File: src/rtl/uart_rx_deserializer_if.sv
// Serial receive port bundle: the line input plus the byte and strobes
// handed to the downstream Rx buffer.
interface uart_rx_deserializer_if #(
  parameter int DATA_BITS = 8
);
  logic                 rx_in;
  logic [DATA_BITS-1:0] rx_byte;
  logic                 rx_start;
  logic                 rx_complete;
  logic                 frame_error;
  logic                 busy;

  // Line driver / byte consumer side
  modport master (
    output rx_in,
    input  rx_byte, rx_start, rx_complete, frame_error, busy
  );

  // Deserializer side
  modport slave (
    input  rx_in,
    output rx_byte, rx_start, rx_complete, frame_error, busy
  );
endinterface

File: src/rtl/uart_rx_deserializer.sv
// 8N1 UART receive front end: two-flop synchroniser, start-bit validation
// at half a bit period, single mid-bit sampling of data and stop bits, and
// one-cycle strobes for start, completion and framing error.
module uart_rx_deserializer #(
  parameter int CLKS_PER_BIT = 434,
  parameter int DATA_BITS    = 8
) (
  input logic                   clock,
  input logic                   reset,
  uart_rx_deserializer_if.slave rx_if
);

  localparam int CNT_W = $clog2(CLKS_PER_BIT);
  localparam int IDX_W = (DATA_BITS > 1) ? $clog2(DATA_BITS) : 1;
  localparam int HALF  = CLKS_PER_BIT / 2;

  localparam logic [CNT_W-1:0] HALF_M1  = CNT_W'(HALF - 1);
  localparam logic [CNT_W-1:0] BIT_M1   = CNT_W'(CLKS_PER_BIT - 1);
  localparam logic [IDX_W-1:0] LAST_IDX = IDX_W'(DATA_BITS - 1);

  typedef enum logic [2:0] {
    IDLE  = 3'd0,
    START = 3'd1,
    DATA  = 3'd2,
    STOP  = 3'd3,
    BREAK = 3'd4
  } state_t;

  state_t               state_reg, state_next;
  logic                 sync1_reg, sync2_reg;
  logic [CNT_W-1:0]     cnt_reg, cnt_next;
  logic [IDX_W-1:0]     idx_reg, idx_next;
  logic [DATA_BITS-1:0] shift_reg, shift_next;
  logic [DATA_BITS-1:0] rx_byte_reg, rx_byte_next;
  logic                 rx_start_reg, rx_start_next;
  logic                 rx_complete_reg, rx_complete_next;
  logic                 frame_error_reg, frame_error_next;
  logic                 busy_reg, busy_next;
  logic                 rx_s;
  logic                 data_sample;

  assign rx_s = sync2_reg;

  // A data bit is captured on the last count of each data bit period
  assign data_sample = (state_reg == DATA) && (cnt_reg == BIT_M1);

  // Each shift bit only loads when the bit index points at it (LSB first)
  generate
    for (genvar gi = 0; gi < DATA_BITS; gi++) begin : g_shift
      assign shift_next[gi] = (data_sample && (idx_reg == IDX_W'(gi)))
                              ? rx_s : shift_reg[gi];
    end
  endgenerate

  // Synchroniser, FSM state and output registers; line idles high in reset
  always_ff @(posedge clock) begin
    if (!reset) begin
      sync1_reg       <= 1'b1;
      sync2_reg       <= 1'b1;
      state_reg       <= IDLE;
      cnt_reg         <= '0;
      idx_reg         <= '0;
      shift_reg       <= '0;
      rx_byte_reg     <= '0;
      rx_start_reg    <= 1'b0;
      rx_complete_reg <= 1'b0;
      frame_error_reg <= 1'b0;
      busy_reg        <= 1'b0;
    end else begin
      sync1_reg       <= rx_if.rx_in;
      sync2_reg       <= sync1_reg;
      state_reg       <= state_next;
      cnt_reg         <= cnt_next;
      idx_reg         <= idx_next;
      shift_reg       <= shift_next;
      rx_byte_reg     <= rx_byte_next;
      rx_start_reg    <= rx_start_next;
      rx_complete_reg <= rx_complete_next;
      frame_error_reg <= frame_error_next;
      busy_reg        <= busy_next;
    end
  end

  // Next-state and output decode; strobes default low so they last one cycle
  always_comb begin
    state_next       = state_reg;
    cnt_next         = cnt_reg;
    idx_next         = idx_reg;
    rx_byte_next     = rx_byte_reg;
    rx_start_next    = 1'b0;
    rx_complete_next = 1'b0;
    frame_error_next = 1'b0;
    busy_next        = busy_reg;

    case (state_reg)
      IDLE: begin
        if (!rx_s) begin
          state_next = START;
          cnt_next   = '0;
        end
      end

      START: begin
        if (cnt_reg == HALF_M1) begin
          cnt_next = '0;
          if (!rx_s) begin
            state_next    = DATA;
            idx_next      = '0;
            rx_start_next = 1'b1;
            busy_next     = 1'b1;
          end else begin
            // Low pulse shorter than half a bit: treat as a glitch
            state_next = IDLE;
          end
        end else begin
          cnt_next = cnt_reg + 1'b1;
        end
      end

      DATA: begin
        if (cnt_reg == BIT_M1) begin
          cnt_next = '0;
          if (idx_reg == LAST_IDX) begin
            state_next = STOP;
          end else begin
            idx_next = idx_reg + 1'b1;
          end
        end else begin
          cnt_next = cnt_reg + 1'b1;
        end
      end

      STOP: begin
        if (cnt_reg == BIT_M1) begin
          cnt_next  = '0;
          busy_next = 1'b0;
          if (rx_s) begin
            // Returning to IDLE at mid-stop lets a back-to-back start be caught
            state_next       = IDLE;
            rx_byte_next     = shift_reg;
            rx_complete_next = 1'b1;
          end else begin
            state_next       = BREAK;
            frame_error_next = 1'b1;
          end
        end else begin
          cnt_next = cnt_reg + 1'b1;
        end
      end

      BREAK: begin
        // Wait out a held-low line so it reports only one framing error
        if (rx_s) begin
          state_next = IDLE;
        end
      end

      default: begin
        state_next = IDLE;
      end
    endcase
  end

  assign rx_if.rx_byte     = rx_byte_reg;
  assign rx_if.rx_start    = rx_start_reg;
  assign rx_if.rx_complete = rx_complete_reg;
  assign rx_if.frame_error = frame_error_reg;
  assign rx_if.busy        = busy_reg;

endmodule
File: src/flat_wrapper.sv
// flat-port wrapper written by rule: the top's interface ports become plain ports
module uart_rx_deserializer_flat 
#(
  parameter int CLKS_PER_BIT = 434,
  parameter int DATA_BITS    = 8
)
  (clock, reset, rx_if_rx_in, rx_if_rx_byte, rx_if_rx_start, rx_if_rx_complete, rx_if_frame_error, rx_if_busy);
  uart_rx_deserializer_if #(.DATA_BITS(DATA_BITS)) rx_if_i ();
  input logic clock;
  input logic reset;
  input wire logic [$bits(rx_if_i.rx_in)-1:0] rx_if_rx_in;
  output wire logic [$bits(rx_if_i.rx_byte)-1:0] rx_if_rx_byte;
  output wire logic [$bits(rx_if_i.rx_start)-1:0] rx_if_rx_start;
  output wire logic [$bits(rx_if_i.rx_complete)-1:0] rx_if_rx_complete;
  output wire logic [$bits(rx_if_i.frame_error)-1:0] rx_if_frame_error;
  output wire logic [$bits(rx_if_i.busy)-1:0] rx_if_busy;
  assign rx_if_i.rx_in = rx_if_rx_in;
  assign rx_if_rx_byte = rx_if_i.rx_byte;
  assign rx_if_rx_start = rx_if_i.rx_start;
  assign rx_if_rx_complete = rx_if_i.rx_complete;
  assign rx_if_frame_error = rx_if_i.frame_error;
  assign rx_if_busy = rx_if_i.busy;
  uart_rx_deserializer #(.CLKS_PER_BIT(CLKS_PER_BIT), .DATA_BITS(DATA_BITS)) u_core (.clock(clock), .reset(reset), .rx_if(rx_if_i));
endmodule
File: config.mk
export PLATFORM = asap7
export DESIGN_NAME = uart_rx_deserializer_flat
export DESIGN_NICKNAME = d
export VERILOG_FILES = /design/src/rtl/uart_rx_deserializer_if.sv /design/src/rtl/uart_rx_deserializer.sv /design/src/flat_wrapper.sv
export SDC_FILE = /design/constraint.sdc
export NUM_CORES = 1
export LEC_CHECK = 0
export BUFFER_PORTS_ARGS = -buffer_cell BUFx2_ASAP7_75t_R
export CORE_UTILIZATION = 50
export CORNER = BC
export DETAILED_ROUTE_END_ITERATION = 10
export PLACE_DENSITY = 0.84
export SYNTH_ARGS = -nofsm -noshare
export SYNTH_HDL_FRONTEND = slang
export SYNTH_SLANG_ARGS = --single-unit
File: constraint.sdc
# times in ps, capacitances in fF
create_clock -name clock -period 205 [get_ports clock]
set_input_delay 20.5 -clock clock [delete_from_list [all_inputs] [get_ports clock]]
set_output_delay 20.5 -clock clock [all_outputs]
set_load 3 [all_outputs]
# Yosys cells after proc, flatten, opt, wreduce, memory -nomap -nowiden
# Index checks and enable logic that the tools add are counted.
[classes] addsub=2 n_mul=0 div_mod_pow=0 magnitude_cmp=0 eq_ne=21 shift=0 mux=24 bitwise=0 n_reduce_logical=22
[op_table] operator="3-bit 2-to-1 mux" count=11
[op_table] operator="9-bit 2-to-1 mux" count=3
[op_table] operator="9-bit case mux with 3 select lines" count=1
[op_table] operator="3-bit equality test, second input constant" count=5
[op_table] operator="3-bit case mux with 5 select lines" count=1
[op_table] operator="3-bit by 2-bit equality test with 1-bit output, second input constant" count=4
[op_table] operator="2-bit != test, second input constant" count=5
[op_table] operator="9-bit by 1-bit adder with 9-bit output, second input constant" count=1
[op_table] operator="9-bit by 8-bit equality test with 1-bit output, second input constant" count=1
[op_table] operator="9-bit equality test, second input constant" count=1
[op_table] operator="1-bit logical AND" count=9
[op_table] operator="3-bit AND reduction" count=3
[op_table] operator="3-bit by 1-bit equality test with 1-bit output, second input constant" count=2
[op_table] operator="3-bit zero test" count=2
[op_table] operator="2-bit by 1-bit != test with 1-bit output, second input constant" count=3
[op_table] operator="3-bit case mux with 2 select lines" count=1
[op_table] operator="6-bit AND reduction" count=1
[op_table] operator="1-bit 2-to-1 mux" count=5
[op_table] operator="5-bit AND reduction" count=1
[op_table] operator="4-bit AND reduction" count=1
[op_table] operator="2-bit nonzero test" count=2
[op_table] operator="3-bit by 1-bit adder with 3-bit output, second input constant" count=1
[op_table] operator="3-bit nonzero test" count=1
[op_table] operator="2-bit 2-to-1 mux" count=1
[op_table] operator="other kinds (3)" count=3
[word_totals] regBits=37 latch_bits=0 mem_bits_rw=0 rom_bits=0 input_bits=3 output_inout_bits=12 elab_cells=87 n_memories=0

# Logic depth before layout (Yosys ltp)
# Gate-level depths: netlist of run 1.
[depth] depth_word=4 mapped_depth=8 mapped_depth_nobuf=5

# Worst setup path after synthesis of run 1
# OpenSTA, ideal clock, no wires.
[synth_path] path_kind="register -> register" start="register u_core.cnt_reg[4]" end="register u_core.rx_byte_reg[3], in the netlist u_core.rx_if.rx_byte[3]" setup_time_ps=15.2 t_arrival_ps=186.3 required_ps=189.8 setup_slack_ps=3.5 path_stages_with_launch=8 path_buffers=2 synth_period_minus_slack_ps=201.5 path_cell_list="DFFHQNx1 > OR2x2 > OR5x1 > OR3x1 > BUFx6f > BUFx12f > NAND2x1 > OA211x2"
[synth_via] elab_chain_len=2
[synth_rtl] item="from (decl)" line_no="uart_rx_deserializer.sv:31" text="logic [CNT_W-1:0] cnt_reg, cnt_next;"
[synth_rtl] item="from (signal assigned)" line_no="uart_rx_deserializer.sv:73" text="cnt_reg <= cnt_next;"
[synth_rtl] item="9-bit equality test" line_no="uart_rx_deserializer.sv:134" text="if (cnt_reg == BIT_M1) begin"
[synth_rtl] item="3-bit AND reduction (no source line)"
[synth_rtl] item="to (signal assigned)" line_no="uart_rx_deserializer.sv:76" text="rx_byte_reg <= rx_byte_next;"
[synth_rtl] item="to (decl)" line_no="uart_rx_deserializer.sv:34" text="logic [DATA_BITS-1:0] rx_byte_reg, rx_byte_next;"
# No other way between the ends.
# A chain may end at the register's enable or synchronous reset.

# Worst setup path in the final report of run 1
[layout_path] start="register u_core.cnt_reg[0]" end="register u_core.rx_byte_reg[2], in the netlist u_core.rx_if.rx_byte[2]"
# The elaborated chain is that of the path after synthesis.

==> results.py, run 1 <==
metrics = {
    "finish": {
        "largest_reg_flops": 9,
        "area_growth_pct": 14.9,
        "diodes": 0,
        "nFillCells": 275,
        "finalInstanceArea_sq_um": 30.3,
        "drive_above_1_share": 0.319,
        "final_nets": 237,
    },
    "clocking": {
        "cts_buffers": 5,
        "cts_root_buffer": "BUFx2",
        "cts_tree": "built",
        "cts_sinks": 37,
        "cts.path.max_buffers": 2,
        "clk_latency_ps": 40,
        "path_clk_slew_ps": 29,
        "h-tree-depth": 2,
    },
    "setup_path": {
        "worstRegToRegCells": 6,
        "reg2reg_slack_ps": 13,
        "crit_start": "u_core.cnt_reg[0]$_SDFFE_PN0P_",
        "r2r-start": "u_core.cnt_reg[0]$_SDFFE_PN0P_",
        "critPathCapture": "u_core.rx_if.rx_byte[2]$_SDFFE_PN0P_",
        "worstPathArrival_ps": 225,
        "crit_chain": "OR2x2 > OR5x1 > OR3x1 > BUFx6f > NAND2x1 > OA211x2",
        "crit_buf_inv": 1,
        "critical_path.max_fanout": 16,
        "path_depth": 6,
        "end_kind": "flop",
        "critPathKind": "flop to flop",
        "critPathSlowestCell": "DFFHQNx1",
        "max_stage_delay_ps": 47,
        "crit_path_start_kind": "flop",
        "r2r-end": "u_core.rx_if.rx_byte[2]$_SDFFE_PN0P_",
        "critical_path.top_delay_family": "simple AND/OR/NAND/NOR gates",
        "crit_required_ps": 238,
    },
    "logic_synthesis": {
        "yosys.cell_types.count": 29,
        "synth_seq_area_share": 0.410,
        "syn-num-nets": 212,
        "avgSynthCellArea_sq_um": 0.126,
        "ys_ff_latch": 37,
        "syn_area_sq_um": 26.3,
        "syn_inst": 209,
        "synth-warning-count": 1,
    },
    "run": {
        "cap_violations": 0,
    },
    "place": {
        "dp_hpwl_microns": 282,
        "place_area_sq_um": 29.0,
        "gp_congestion": 0.495,
        "portBuffers": 14,
    },
    "routing": {
        "drt_wl_total_microns": 383,
        "vias_per_cell": 5.93,
        "vias": 1701,
        "first_pass_iters": 3,
        "antenna_left": 0,
        "drcViolationCount": 0,
        "drt_iter0_drc": 29,
        "drt-wirelength-per-cell_microns": 1.33,
    },
    "global_route": {
        "grt_pass1_vias": 1548,
        "grt.total_usage": 0.0600,
        "grt_pass1_wl_microns": 673,
        "grt_overflow": 0,
        "grt_max_degree": 17,
    },
    "floorplan": {
        "io_pins": 15,
        "coreArea_sq_um": 50.4,
        "rows": 26,
        "die_area_sq_um": 85.7,
        "die_h_microns": 9.26,
        "die_width_microns": 9.26,
        "start_util": 0.523,
    },
    "sta": {
        "clock_skew_ps": 4.11,
        "hold_viol_final": 0,
        "tightest_slew_ps": 53.0,
        "tns_ps": 0,
        "period_share": 0.936,
        "rsz0062_at_grt": "false",
        "maxSlewViolCount": 0,
        "final.min_clock_period_ps": 192,
        "holdWs_ps": 3.42,
        "relSlewSlack": 0.834,
        "setup_viol": 0,
        "timing.fmax_mhz": 5210,
    },
    "worst_hold_path": {
        "hold_path_class": "input pin to flop",
        "hold_path_depth": 3,
    },
    "power": {
        "leakage_uw": 0.0197,
        "fin_total_pwr_uw": 771,
        "vdd_ir_drop_max_mv": 6.36,
        "power-per-cell-area_nw_per_um2": 25500,
    },
    "status": {
        "status": "completed",
    },
}
## kinds of logic after synthesis
| family | synth area share |
|---|---|
| flops | 0.410 |
| buf+inv | 0.0963 |
| xor+xnor | 0.0304 |
| simple gates | 0.305 |
| compound gates | 0.159 |
## cells in the mapped netlist (all sizes together)
library cell	instances	area, sq um
DFFHQN	37	10.8
OR4	6	0.642
BUF	11	1.09
INV	33	1.44
OAI21	13	1.52
NAND2	22	1.92
AO32	2	0.233
NOR3	1	0.160
OR3	15	1.37
XOR2	5	0.802
OR5	4	0.467
AO22	1	0.131
AND2	7	0.612
OA211	9	1.05
OA21	4	0.408
AND3	16	1.40
AOI211	1	0.175
AO211	1	0.233
NOR2	5	0.437
AO21	5	0.437
AND5	1	0.117
AND4	2	0.204
OR2	8	0.700
## metrics by stage
step | setup WS (ps) | utilization | cells
after floorplan | 3.49 | - | 209
after global placement | 14.3 | 0.575 | 277
after detailed placement | 13.9 | 0.575 | 277
after CTS | 15.0 | 0.601 | 287
after global routing | 6.84 | 0.601 | 287
final | 13.1 | 0.601 | 287
## where the power goes
group	switching (uW)	total, uW	leakage (uW)	internal (uW)
registers	12.6	308	0.00604	296
logic	117	224	0.0127	107
clock network	103	239	0.00100	136
## layout make-up
| type | count | area, sq um | area share |
|---|---|---|---|
| clock buffer | 7 | 1.04 | 0.0342 |
| clock inverter | 1 | 0.117 | 0.00385 |
| inverter | 33 | 1.44 | 0.0477 |
| multi-input combinational | 128 | 13.0 | 0.430 |
| sequential | 37 | 10.8 | 0.356 |
| tap | 52 | 1.52 | 0.0501 |
| timing repair buffer | 29 | 2.36 | 0.0780 |
## timing repair
item,in CTS,in global routing
hold endpoints to repair,2,0
resized for setup,0,0
setup buffers,0,0
hold buffers,2,0
## layer usage
layer	track usage	vias up	routed length, microns
M7	0	-	0
M1	-	747	-
M4	0.0227	7	32
M5	0.0197	0	8
M3	0.103	63	164
M6	0	0	0
M2	0.149	884	178
## cells in the final DEF, fill, tap and decap left out
| cell | count |
|---|---|
| BUFx12 | 1 |
| OAI21x1 | 13 |
| INVx1 | 33 |
| NOR3x1 | 1 |
| AO32x1 | 2 |
| OR4x2 | 2 |
| OA211x2 | 9 |
| AO21x1 | 5 |
| BUFx3 | 12 |
| AND5x1 | 1 |
| BUFx6f | 1 |
| AO211x2 | 1 |
| AND2x2 | 7 |
| NAND2x1 | 22 |
| XOR2x2 | 5 |
| OR3x4 | 1 |
| AND4x1 | 2 |
| NOR2x1 | 5 |
| OR5x1 | 4 |
| AO22x1 | 1 |
| DFFHQNx1 | 37 |
| OR3x2 | 1 |
| AND3x1 | 16 |
| OR2x2 | 8 |
| INVx6 | 1 |
| BUFx2 | 21 |
| OR3x1 | 13 |
| OA21x2 | 4 |
| OR4x1 | 4 |
| AOI211x1 | 1 |
| BUFx24 | 1 |
## worst register-to-register path, stage by stage (launching register included)
cell and delay, ps:
DFFHQNx1 47, OR2x2 21, OR5x1 39, OR3x1 26
BUFx6f 18, NAND2x1 14, OA211x2 20
## worst min-delay path by stage
stage / endpoint / from
2_1_floorplan: u_core.sync1_reg$_SDFF_PN1_ / rx_if_rx_in
3_3_place_gp: u_core.rx_s$_SDFF_PN1_ / u_core.sync1_reg$_SDFF_PN1_
3_5_place_dp: u_core.rx_s$_SDFF_PN1_ / u_core.sync1_reg$_SDFF_PN1_
4_1_cts: u_core.sync1_reg$_SDFF_PN1_ / rx_if_rx_in
5_1_grt: u_core.sync1_reg$_SDFF_PN1_ / rx_if_rx_in
6_report: u_core.sync1_reg$_SDFF_PN1_ / rx_if_rx_in
No activity file was read; power rests on OpenSTA's default activity.
==> inputs of run 2 (changes only) <==
CORE_ASPECT_RATIO = 1.2   (was unset)
==> results.py, run 2 (synthesized netlist as in run 1, its figures left out) <==
metrics = {
    "status": {
        "status": "completed",
    },
    "setup_path": {
        "crit_required_ps": 235,
        "end_kind": "flop",
        "critPathSlowestCell": "DFFHQNx1",
        "crit_path_start_kind": "flop",
        "critPathKind": "flop to flop",
        "reg2reg_slack_ps": 9,
        "crit_buf_inv": 1,
        "crit_chain": "OR2x2 > OR5x1 > BUFx3 > AND3x1 > OR5x1 > OAI21x1",
        "critical_path.max_fanout": 4,
        "r2r-start": "u_core.cnt_reg[5]$_SDFFE_PN0P_",
        "worstPathArrival_ps": 226,
        "crit_top_cell": "OR5x1",
        "worstRegToRegCells": 6,
        "r2r-end": "u_core.state_reg[0]$_SDFFE_PN0P_",
        "critical_path.top_delay_family": "simple AND/OR/NAND/NOR gates",
        "max_stage_delay_ps": 46,
    },
    "global_route": {
        "grt_overflow": 0,
        "grt_max_degree": 30,
        "grt_pass1_wl_microns": 693,
        "grt_pass1_vias": 1648,
        "grt.total_usage": 0.0617,
    },
    "floorplan": {
        "die_area_sq_um": 85.8,
        "die_width_microns": 8.63,
        "start_util": 0.511,
        "coreArea_sq_um": 51.6,
        "die_h_microns": 9.95,
        "rows": 29,
        "io_pins": 15,
    },
    "finish": {
        "regArea_sq_um": 10.8,
        "final_common_cell": "DFFHQNx1",
        "largest_reg_flops": 9,
        "area_growth_pct": 15.1,
        "fin_cells": 290,
        "drive_above_1_share": 0.310,
        "diodes": 0,
        "layout_common_cells": "DFFHQNx1 (37), INVx1 (33), NAND2x1 (22)",
        "postLayoutCoreUtil": 0.588,
        "final_nets": 234,
        "nFillCells": 277,
        "multi_input_area_sq_um": 13.0,
    },
    "clocking": {
        "cts_tree": "built",
        "h-tree-depth": 2,
        "path_clk_slew_ps": 27,
        "cts_setup_buffers": 0,
        "cts_buffers": 5,
        "cts_root_buffer": "BUFx2",
        "clk_latency_ps": 39,
        "cts_resized": 0,
        "hold_buffers": 1,
        "cts_sinks": 37,
        "cts.path.max_buffers": 2,
    },
    "routing": {
        "drt-m2-wl_microns": 146,
        "first_pass_iters": 3,
        "drcViolationCount": 0,
        "vias": 1737,
        "antenna_left": 0,
        "drt-wirelength-per-cell_microns": 1.37,
        "m4WireLength_microns": 24,
        "drt_wl_total_microns": 398,
        "drt_iter0_drc": 6,
        "wl_m3_microns": 214,
        "vias_per_cell": 5.99,
    },
    "place": {
        "portBuffers": 14,
        "dp_hpwl_microns": 300,
        "gp_congestion": 0.498,
        "dp.cells": 281,
    },
    "run": {
        "cap_violations": 0,
    },
    "power": {
        "vdd_ir_drop_max_mv": 7.05,
        "fin_total_pwr_uw": 782,
        "power-per-cell-area_nw_per_um2": 25800,
        "leakage_uw": 0.0197,
    },
    "sta": {
        "clock_skew_ps": 3.38,
        "timing.fmax_mhz": 5100,
        "setup_viol": 0,
        "final.min_clock_period_ps": 196,
        "hold_viol_final": 0,
        "tightest_slew_ps": 76.7,
        "tns_ps": 0,
        "relSlewSlack": 0.760,
        "rsz0062_at_grt": "false",
        "maxSlewViolCount": 0,
        "holdWs_ps": 4.53,
        "period_share": 0.957,
    },
    "worst_hold_path": {
        "hold_path_depth": 3,
        "hold_path_class": "input pin to flop",
        "min_to": "u_core.sync1_reg$_SDFF_PN1_",
        "worstHoldStart": "rx_if_rx_in",
    },
}
-- run 2: routing by layer --
| metal | GRT usage | share of wire |
|---|---|---|
| M2 | 0.121 | 0.37 |
| M3 | 0.135 | 0.54 |
| M4 | 0.0194 | 0.060 |
| M5 | 0.0225 | 0.030 |
| M6 | 0 | 0 |
| M7 | 0 | 0 |
-- run 2: worst max path at each step --
stage	to	slack, ps	startpoint	cells after the start
3_5_place_dp	u_core.state_reg[0]$_SDFFE_PN0P_	12	u_core.cnt_reg[5]$_SDFFE_PN0P_	6
5_1_grt	u_core.state_reg[0]$_SDFFE_PN0P_	6	u_core.cnt_reg[5]$_SDFFE_PN0P_	6
6_report	u_core.state_reg[0]$_SDFFE_PN0P_	9	u_core.cnt_reg[5]$_SDFFE_PN0P_	6
2_1_floorplan	u_core.rx_if.rx_byte[3]$_SDFFE_PN0P_	3	u_core.cnt_reg[4]$_SDFFE_PN0P_	7
3_3_place_gp	u_core.state_reg[0]$_SDFFE_PN0P_	16	u_core.cnt_reg[5]$_SDFFE_PN0P_	6
4_1_cts	u_core.state_reg[0]$_SDFFE_PN0P_	10	u_core.cnt_reg[5]$_SDFFE_PN0P_	6
-- run 2: worst reg2reg max path: cells and delay by family (launching register included) --
family,cells,stage delay (ps)
flip-flops,1,46
AO/OA/AOI/OAI,1,7
AND/OR/NAND/NOR,4,116
buffers and inverters,1,17
-- run 2: metrics by stage --
| step | setup slack (ps) | cell area, sq um |
|---|---|---|
| global placement | 16.0 | 29.0 |
| finish | 8.91 | 30.3 |
| global route | 5.50 | 30.3 |
| floorplan | 3.49 | 26.3 |
| CTS | 10.3 | 30.3 |
| detailed placement | 12.1 | 29.0 |
-- run 2: layout make-up --
class	count	share of cell area
Inverter	33	0.0476
Multi-Input combinational cell	128	0.429
Clock buffer	8	0.0418
Sequential cell	37	0.356
Timing Repair Buffer	26	0.0697
Tap cell	58	0.0558
-- run 2: where the power goes --
group	switching [uW]	internal, uW	leakage [uW]	total (uW)
sequential	21.7	296	0.00604	317
clock	96.8	164	0.00113	260
combinational	106	97.8	0.0125	204
total	225	557	0.0197	782
